==> config.mk <==
export PLATFORM = ihp-sg13g2
export DESIGN_NAME = controller_sequencer
export DESIGN_NICKNAME = d
export VERILOG_FILES = /design/src/rtl/controller_sequencer.sv
export SDC_FILE = /design/constraint.sdc
export NUM_CORES = 1
export LEC_CHECK = 0
export ABC_AREA = 1
export CAP_MARGIN = 20
export CORE_AREA = 20 20 83 86
export DETAILED_ROUTE_END_ITERATION = 12
export DIE_AREA = 0 0 103 106
export DONT_BUFFER_PORTS = 1
export GPL_TIMING_DRIVEN = 0
export PLACE_DENSITY = 0.31
export SYNTH_ARGS = -nofsm -noshare
export SYNTH_HDL_FRONTEND = slang
export SYNTH_SLANG_ARGS = --single-unit
==> constraint.sdc <==
create_clock -name clk -period 0.8 [get_ports clk]
set_input_delay 0.12 -clock clk [delete_from_list [all_inputs] [get_ports clk]]
set_output_delay 0.12 -clock clk [all_outputs]
set_load 0.01 [all_outputs]
==> src/rtl/controller_sequencer.sv <==
// controller_sequencer
//   SAP-1 control unit: six-state one-hot ring counter (T1..T6) plus an
//   opcode decoder producing the 12-bit control word each cycle.
//
//   Build option: define SAP1_HLT_EN to enable the HLT opcode (4'hF).
//   Without it, 4'hF decodes as NOP, hlt stays 0 and the ring never freezes.
//
//   Ports:
//     clk      in   system clock, rising-edge active
//     clr      in   asynchronous active-high reset
//     opcode   in   [3:0] instruction register bits [7:4], used in T4..T6
//     Cp Ep Lm Ce Li Ei La Ea Su Eu Lb Lo
//              out  active-high control word
//     hlt      out  halted flag
//     t_state  out  [5:0] one-hot ring state, bit 0 = T1 .. bit 5 = T6
module controller_sequencer (
    input  logic       clk,
    input  logic       clr,
    input  logic [3:0] opcode,
    output logic       Cp,
    output logic       Ep,
    output logic       Lm,
    output logic       Ce,
    output logic       Li,
    output logic       Ei,
    output logic       La,
    output logic       Ea,
    output logic       Su,
    output logic       Eu,
    output logic       Lb,
    output logic       Lo,
    output logic       hlt,
    output logic [5:0] t_state
);

    typedef enum logic [5:0] {
        T1 = 6'b000001,
        T2 = 6'b000010,
        T3 = 6'b000100,
        T4 = 6'b001000,
        T5 = 6'b010000,
        T6 = 6'b100000
    } ring_e;

    typedef enum logic [3:0] {
        OP_LDA = 4'h0,
        OP_ADD = 4'h1,
        OP_SUB = 4'h2,
        OP_OUT = 4'hE,
        OP_HLT = 4'hF
    } opcode_e;

    ring_e state_q, state_d;
    logic  hlt_q, hlt_d;
    logic  halt_op;

    always_comb begin
`ifdef SAP1_HLT_EN
        halt_op = (opcode == OP_HLT);
`else
        halt_op = 1'b0;
`endif
    end

    always_ff @(posedge clk or posedge clr) begin
        if (clr) begin
            state_q <= T1;
            hlt_q   <= 1'b0;
        end else begin
            state_q <= state_d;
            hlt_q   <= hlt_d;
        end
    end

    // Next state: ring advances each edge unless halted; HLT parks in T4.
    always_comb begin
        state_d = state_q;
        hlt_d   = hlt_q;
        if (!hlt_q) begin
            case (state_q)
                T1:      state_d = T2;
                T2:      state_d = T3;
                T3:      state_d = T4;
                T4: begin
                    if (halt_op) hlt_d = 1'b1;
                    else         state_d = T5;
                end
                T5:      state_d = T6;
                T6:      state_d = T1;
                default: state_d = T1;
            endcase
        end
    end

    // Control word decode. Gated by clr so outputs drop asynchronously
    // with reset even though the ring already sits in T1.
    always_comb begin
        Cp = 1'b0; Ep = 1'b0; Lm = 1'b0; Ce = 1'b0;
        Li = 1'b0; Ei = 1'b0; La = 1'b0; Ea = 1'b0;
        Su = 1'b0; Eu = 1'b0; Lb = 1'b0; Lo = 1'b0;
        if (!clr && !hlt_q) begin
            case (state_q)
                T1: begin Ep = 1'b1; Lm = 1'b1; end
                T2: begin Cp = 1'b1; end
                T3: begin Ce = 1'b1; Li = 1'b1; end
                T4: begin
                    case (opcode)
                        OP_LDA, OP_ADD, OP_SUB: begin Ei = 1'b1; Lm = 1'b1; end
                        OP_OUT:                 begin Ea = 1'b1; Lo = 1'b1; end
                        default: ;
                    endcase
                end
                T5: begin
                    case (opcode)
                        OP_LDA:         begin Ce = 1'b1; La = 1'b1; end
                        OP_ADD, OP_SUB: begin Ce = 1'b1; Lb = 1'b1; end
                        default: ;
                    endcase
                end
                T6: begin
                    case (opcode)
                        OP_ADD: begin Eu = 1'b1; La = 1'b1; end
                        OP_SUB: begin Eu = 1'b1; Su = 1'b1; La = 1'b1; end
                        default: ;
                    endcase
                end
                default: ;
            endcase
        end
    end

    assign t_state = state_q;
    assign hlt     = hlt_q;

endmodule

======== Word level (Yosys, flattened, before mapping) ========
Cells that the tools add are included.
word-level totals
  bits in registers ....................... 7
  input bits .............................. 6
  output and inout port bits .............. 19
  word-level logic and storage cells ...... 46
cells by class
  equal/unequal tests ..................... 9
  multiplexer cells ....................... 29
  reduce and logical (&&, ||, !) cells .... 6
operators with widths
  kind                                                  count
  case mux 6 bit (5 select lines)                       1
  2-to-1 mux 1 bit                                      25
  equality test 6 x 1 -> 1 bit (second input constant)  1
  equality test 6 x 2 -> 1 bit (second input constant)  1
  equality test 6 x 3 -> 1 bit (second input constant)  1
  equality test 6 x 4 -> 1 bit (second input constant)  1
  equality test 6 x 5 -> 1 bit (second input constant)  1
  equality test 6 bit (second input constant)           1
  case mux 1 bit (2 select lines)                       3
  equality test 4 x 1 -> 1 bit (second input constant)  1
  equality test 4 x 2 -> 1 bit (second input constant)  1
  equality test 4 bit (second input constant)           1
  zero test 4 bit                                       1
  OR reduction 3 bit                                    1
  zero test 1 bit                                       2
  OR reduction 2 bit                                    1
  logical AND 1 bit                                     1

======== Logic depth before layout (Yosys ltp) ========
Gate-level depths: netlist of run 1.
  depth after elaboration ................. 5
  depth in mapped cells ................... 7
  mapped depth without buffers ............ 6

======== Least setup slack after synthesis of run 1 ========
OpenSTA, ideal clock, no wires.
  path kind ............................... register to output
  start ................................... register state_q[5], in the netlist t_state[5]
  end ..................................... output Lo
  arrival ................................. 0.732 ns
  setup slack ............................. -0.052 ns
  stages on the path, launching flop included .. 7
  path buffers ............................ 1
  cells stage by stage .................... dfrbpq_1 > nor2_2 > inv_1 > nor3_2 > inv_1 > nor3_2 > buf_1
on the way
  longest elaborated chain between the ends .. 3
ends and longest elaborated chain
  item                            line  RTL
  from (decl)                     53    ring_e state_q, state_d;
  from (signal assigned)          70    state_q <= state_d;
  equality test 6 x 4 -> 1 bit    --
  2-to-1 mux 1 bit (2 in series)  --
  to (decl)                       31    output logic Lo,
No other way between the ends.

======== Worst setup path in the final report of run 1 ========
  start ................................... register state_q[0], in the netlist t_state[0]
  end ..................................... output Ce
on the way
  longest elaborated chain between the ends .. 3
ends and longest elaborated chain
  item                                                                                 line  RTL
  equality test 6 x 5 -> 1 bit / equality test 6 x 3 -> 1 bit (equally long branches)  102   case (state_q)
  case mux 1 bit (2 select lines) (*)                                                  102
  2-to-1 mux 1 bit (*)                                                                 101   if (!clr && !hlt_q) begin
  to (decl)                                                                            23    output logic Ce,
Mark *: on every way between the ends. The rest lies on a longest branch, timed or not.

==> results.md, run 1 <==
- Yosys cell types: 16
- Residual DRC count: 0
- Worst rel slew slack: between 90% and 100%
- Ratio of cells with drive above 1 in the final layout: approximately two fifths
- H-tree levels: 1
- Final setup fails: 14
- CTS Buf Count: 3
- Clock share of power: roughly 25%
- Post-Syn Nets: 75
- Setup CP Type: register to output pin
- CP arrival: 0.91 ns
- Routability cong.: roughly 0.52
- Flop-to-flop setup slack: -0.19 ns
- Critical Path RT: between 0.6 and 0.7 ns
- Sequential share of power: a little over two thirds
- I/O pins: 25
- Worst Hold Class: primary input to asynchronous set/reset pin
- Sw Share: about 15%
- DR WL Metal4: ~29 um
- Seq/Total Area, Yosys: between 30% and 40%
- Worst Setup Start Kind: register
- Final WL: 1.94 mm
- Setup crit start: t_state[0]$_DFF_PP1_
- Starting Density: 21.3%
- RSZ-0062 raised after global routing: true
- Psw: about 0.082 mW
- Tot GR Track Use: ~2.8%
- Largest net degree at the start of global routing: 9
- Die footprint: roughly 11000 sq um
- Crit-path cells: inv_4 > nor2_2 > buf_2 > nand3_1 > buf_1 > o21ai_1
- Via-per-instance ratio: approximately 4.8
- # diodes: 0
- Worst r2r src: t_state[0]$_DFF_PP1_
- Worst-case clock buffer depth: 2
- Max Fanout on Critical Path: 4
- Pins over their fanout limit: 0
- Initial antenna violation count: 0
- DP HPWL: roughly 1.6 mm
- First-pass GRT wire length: approximately 3.1 mm
- R2r endpoint: t_state[0]$_DFF_PP1_
- Metal3 wire len: approximately 920 um
- N_taps: 0
- Peak supply drop: between 3 and 4 mV
- Die Ht: roughly 110 um
- DRT iter0 DRCs: 16
- Core area: ~3800 sq um
- Fmax: 971 MHz
- Final hold vios: 0
- Worst Hold Margin: slightly above 0.09 ns
- Worst Slack Setup Final: -0.230 ns
- Metal2 Routed Length: approximately 990 um
- Final Power: about 0.56 mW
- Area grow syn2layout: 28.6%
- Clock skew: roughly 0.0016 ns
- Clock slew at reported path FFs: approximately 0.040 ns
- IO buf count: 0
- Post-synthesis register bit count: 6
- Site row count: 16
- Avg WL per Cell: 21.3 um
- Vias in the first global route: roughly 480
- Drt pass-1 iters: 2
- Synth Instances: 69
- Largest register FFs: 6
- GRT overflow: 0
- Int Power: approximately 0.48 mW
- Tmin final: between 1 and 1.5 ns
- Antenna Nets Post-Route: 0
- Top sig layer: Metal4
- Max-cap viol count: 0
- Die width: 103 um
- Slowest cell on crit path: dfrbpq_2
- Root Driver: buf_2
- Fin crit share: 129%
- Worst reg-to-reg path cell count: 11
- Status: finished, violations left
- CP top delay family: buffers and inverters
- Commonest non-fill, non-tap cell in the layout: buf_1
- TritonCTS clock tree: built
- Worst-Skew Late Latency: roughly 0.14 ns
- Failing checks: negative setup slack
- Most frequent cells in the layout: 17 x buf_1, 12 x inv_1
- Setup_tns: -2.44 ns
- Leak: 170 nW
- CTS sink count: 6
- Synthesis Warnings: 1
- Slew Viols, Final: 0
- Logic pwr share: 4.2%
- Nets: 99
- Synthesized area: a little over 800 sq um
- Max stage delay on crit path: 0.20 ns
- Syn_area_per_cell: around 12 sq um
- Critical path endpoint category: output pin
- Buffers plus inverters on the worst setup path: 3
- Power per standard cell area: about 540 nW/um^2
- Vias: around 440
- Worst-margin pin slew: 0.179 ns
layout make-up:
class	instances	area (sq um)
inverters	18	116
fillers	287	2740
clock buffers	3	27.2
flip-flops and latches	6	305
multi-input cells	42	421
tie cells	1	7.26
plain buffers	2	16.3
repair buffers	19	143
stage by stage:
step                      area (sq um)  util [%]  std cells  worst slack [ns]
after CTS                          998      26.4         87            -0.279
after global routing              1040      27.5         91            -0.319
final                             1040      27.5         91            -0.230
after detailed placement           813      21.5         70            -0.219
after floorplan                    806         -         69           -0.0522
after global placement             806      21.3         69            -0.217
logic make-up after synthesis:
group	count (synthesis)	synth area share, %
AOI/OAI and AO/OA	1	1.13
other	1	0.901
and+or+nand+nor	41	46.2
buffers and inverters	20	15.3
DFF	6	36.5
layer usage:
layer / track usage [%] / vias up
Metal5: 0 / -
Metal4: 0.138 / 0
Metal3: 4.38 / 4
Metal2: 7.03 / 185
Metal1: - / 250
cells in the mapped netlist (all sizes together):
cell | n | share of area, %
nor4 | 1 | 1.4
nand3 | 6 | 6.8
nor2b | 3 | 3.8
nand3b | 1 | 1.6
o21ai | 1 | 1.1
nor3 | 3 | 6.1
nand2 | 13 | 12
buf | 2 | 1.8
tielo | 1 | 0.90
dfrbpq | 6 | 36
inv | 18 | 14
nor2 | 14 | 14
how the worst max path moves through the flow:
stage | depth (start not counted) | end
6_report | 6 | Ce
5_1_grt | 7 | Li
3_5_place_dp | 6 | La
4_1_cts | 7 | Lo
3_3_place_gp | 6 | Lo
2_1_floorplan | 6 | Lo
repair_timing:
action                     in CTS  in global routing
hold buffers                    0                  0
pin swaps                      10                  4
setup buffers                  14                  4
gates resized for setup        19                  4
setup endpoints to repair      13                 17
worst reg2reg max path: stages (launching register included):
cell and delay, ns:
dfrbpq_2 0.20, inv_4 0.04, nor2_2 0.07, buf_2 0.11
nand3_1 0.09, buf_1 0.09, buf_1 0.06, buf_1 0.06
buf_1 0.06, nand2_1 0.03, nor2b_1 0.03, nand2_1 0.03
power groups by stage:
| stage | Combinational [mW] | Sequential (mW) | Clock (mW) |
|---|---|---|---|
| after floorplan | 0.0164 | 0.397 | 0 |
| after global placement | 0.0201 | 0.397 | 0 |
| after detailed placement | 0.0210 | 0.397 | 0 |
| after CTS | 0.0239 | 0.397 | 0.145 |
| after global routing | 0.0275 | 0.396 | 0.158 |
| final | 0.0233 | 0.397 | 0.140 |
Power figures use the tool's default switching activity.
==> inputs of run 2 (changes only) <==
--- a/config.mk
+++ b/config.mk
@@ -13,6 +13,7 @@
 export DONT_BUFFER_PORTS = 1
 export GPL_TIMING_DRIVEN = 0
 export PLACE_DENSITY = 0.31
+export RECOVER_POWER = 50
 export SYNTH_ARGS = -nofsm -noshare
 export SYNTH_HDL_FRONTEND = slang
 export SYNTH_SLANG_ARGS = --single-unit
==> results.md, run 2 (synthesis gave the netlist of run 1 again) <==
- Max-cap viol count: 0 (unchanged)
- Fin crit share: 129% (about the same)
- Ratio of cells with drive above 1 in the final layout: 39.6% (-1.1 points)
- Residual DRC count: 0 (unchanged)
- Die width: 103 um (unchanged)
- Clock skew: 0.00161 ns (-0.00000846 ns)
- Routability cong.: 0.523 (unchanged)
- Power per standard cell area: 544 nW/um^2 (+0.45%)
- Worst-margin pin slew: 0.179 ns (+0.00000167 ns)
- Slew Viols, Final: 0 (unchanged)
- Core area: 3770 sq um (unchanged)
- CP arrival: 0.91 ns (about the same)
- Die Ht: 106 um (unchanged)
- Critical path endpoint category: output pin
- Leak: 170 nW (+0.12%)
- CTS Buf Count: 3 (unchanged)
- First-pass GRT wire length: 3.12 mm (unchanged)
- Worst Slack Setup Final: -0.230 ns (-0.0000110 ns)
- Failing checks: negative setup slack
- CTS sink count: 6 (unchanged)
- Antenna Nets Post-Route: 0 (unchanged)
- Vias: 440 (+0.23%)
- Non-Filler Instances: 91 (unchanged)
- Clock slew at reported path FFs: 0.04 ns (about the same)
- Tot GR Track Use: 2.78% (unchanged)
- Max Fanout on Critical Path: 4 (unchanged)
- Setup WS pre-CTS: -0.219 ns (unchanged)
- Worst-case clock buffer depth: 2 (unchanged)
- Drt pass-1 iters: 2 (unchanged)
- Critical Path RT: 0.68 ns (about the same)
- DP HPWL: 1.58 mm (unchanged)
- Worst Hold Margin: 0.122 ns (+0.0299 ns)
- Worst Hold Class: primary input to asynchronous set/reset pin
- Largest register FFs: 6 (unchanged)
- Root Driver: buf_2
- Die footprint: 10900 sq um (unchanged)
- Commonest non-fill, non-tap cell in the layout: buf_1
- Setup CP Type: register to output pin
- I/O pins: 25 (unchanged)
- IO buf count: 0 (unchanged)
- TritonCTS clock tree: built
- Largest net degree at the start of global routing: 9 (unchanged)
- # diodes: 0 (unchanged)
- Tmin final: 1.03 ns (+0.0000110 ns)
- Starting Density: 21.3% (unchanged)
- Fmax: 971 MHz (about the same)
- Placed inst area: 813 sq um (unchanged)
- Fin area: 1030 sq um (-0.53%)
- Area grow syn2layout: 27.9%
- H-tree levels: 1 (unchanged)
- Final setup fails: 14 (unchanged)
- GRT overflow: 0 (unchanged)
- Initial antenna violation count: 0 (unchanged)
- Nets: 99 (unchanged)
- Pins over their fanout limit: 0 (unchanged)
- Status: finished, violations left
- DRT iter0 DRCs: 15 (-1)
- Worst-Skew Late Latency: 0.14 ns (about the same)
- Site row count: 16 (unchanged)
- Worst rel slew slack: 92.9% (unchanged)
- RSZ-0062 raised after global routing: true
- Final core occ: 27.3% (-0.14 points)
- Worst Setup Start Kind: register
- N_taps: 0 (unchanged)
- Via-per-instance ratio: 4.84 (+0.23%)
- Vias in the first global route: 479 (unchanged)
- Final WL: 1.94 mm (+0.10%)
- Peak supply drop: 3.79 mV (unchanged)
- Dpl cells: 70 (unchanged)
- Most frequent cells in the layout: 17 x buf_1, 13 x inv_1
- Avg WL per Cell: 21.3 um (+0.10%)
- Final hold vios: 0 (unchanged)
-- run 2: cell count changes in the layout (fill, tap and decap cells not counted) --
| cell | previous run | this run |
|---|---|---|
| inv_1 | 12 | 13 |
| inv_4 | 2 | 1 |
-- run 2: power by group --
| group | switching [mW] | internal [mW] |
|---|---|---|
| clock network | 0.0667 | 0.0736 |
| registers | 0 | 0.397 |
| logic | 0.0156 | 0.00723 |
| total | 0.0823 | 0.478 |
-- run 2: stage by stage --
step / TNS [ns] / total power [mW]
global placement: -0.892 / 0.418
finish: -2.44 / 0.560
detailed placement: -1.75 / 0.418
global route: -3.85 / 0.581
CTS: -2.84 / 0.565
floorplan: -0.0522 / 0.414
-- run 2: critical path, cell delays in order (launching register included) --
cell      delay [ns]
dfrbpq_2        0.20
inv_4           0.04
nor2_2          0.07
buf_2           0.11
nand3_1         0.09
buf_1           0.09
o21ai_1         0.16
-- run 2: routing by layer --
| layer | global-route usage, % | up-vias | wire length (um) |
|---|---|---|---|
| Metal1 | - | 250 | - |
| Metal4 | 0.138 | 0 | 29 |
| Metal5 | 0 | - | 0 |
| Metal3 | 4.38 | 4 | 918 |
| Metal2 | 7.03 | 186 | 993 |
-- run 2: final timing paths --
check	to	cells after the start	from	slack, ns
max	Ce	6	t_state[0]$_DFF_PP1_	-0.23
min	t_state[3]$_DFF_PP0_	1	clr	0.12
max reg2reg	t_state[0]$_DFF_PP1_	11	t_state[0]$_DFF_PP1_	-0.19
min reg2reg	t_state[1]$_DFF_PP0_	2	t_state[1]$_DFF_PP0_	0.39
max in group asynchronous	t_state[4]$_DFF_PP0_	2	clr	0.49
min in group clk	Cp	1	clr	0.27
-- run 2: final cells by class --
| cell class | instances | area [sq um] |
|---|---|---|
| multi-input combinational | 42 | 421 |
| tie | 1 | 7.26 |
| fill | 288 | 2740 |
| inverter | 18 | 111 |
| sequential | 6 | 305 |
| clock buffer | 3 | 27.2 |
| buffer | 2 | 16.3 |
| timing repair buffer | 19 | 143 |
-- run 2: what timing repair did --
| action | 4_1_cts | 5_1_grt |
|---|---|---|
| pin swaps | 10 | 4 |
| hold buffers | 0 | 0 |
| setup endpoints to repair | 13 | 17 |
| cloned | 0 | 0 |
| resized for setup | 19 | 4 |
| setup buffers | 14 | 4 |
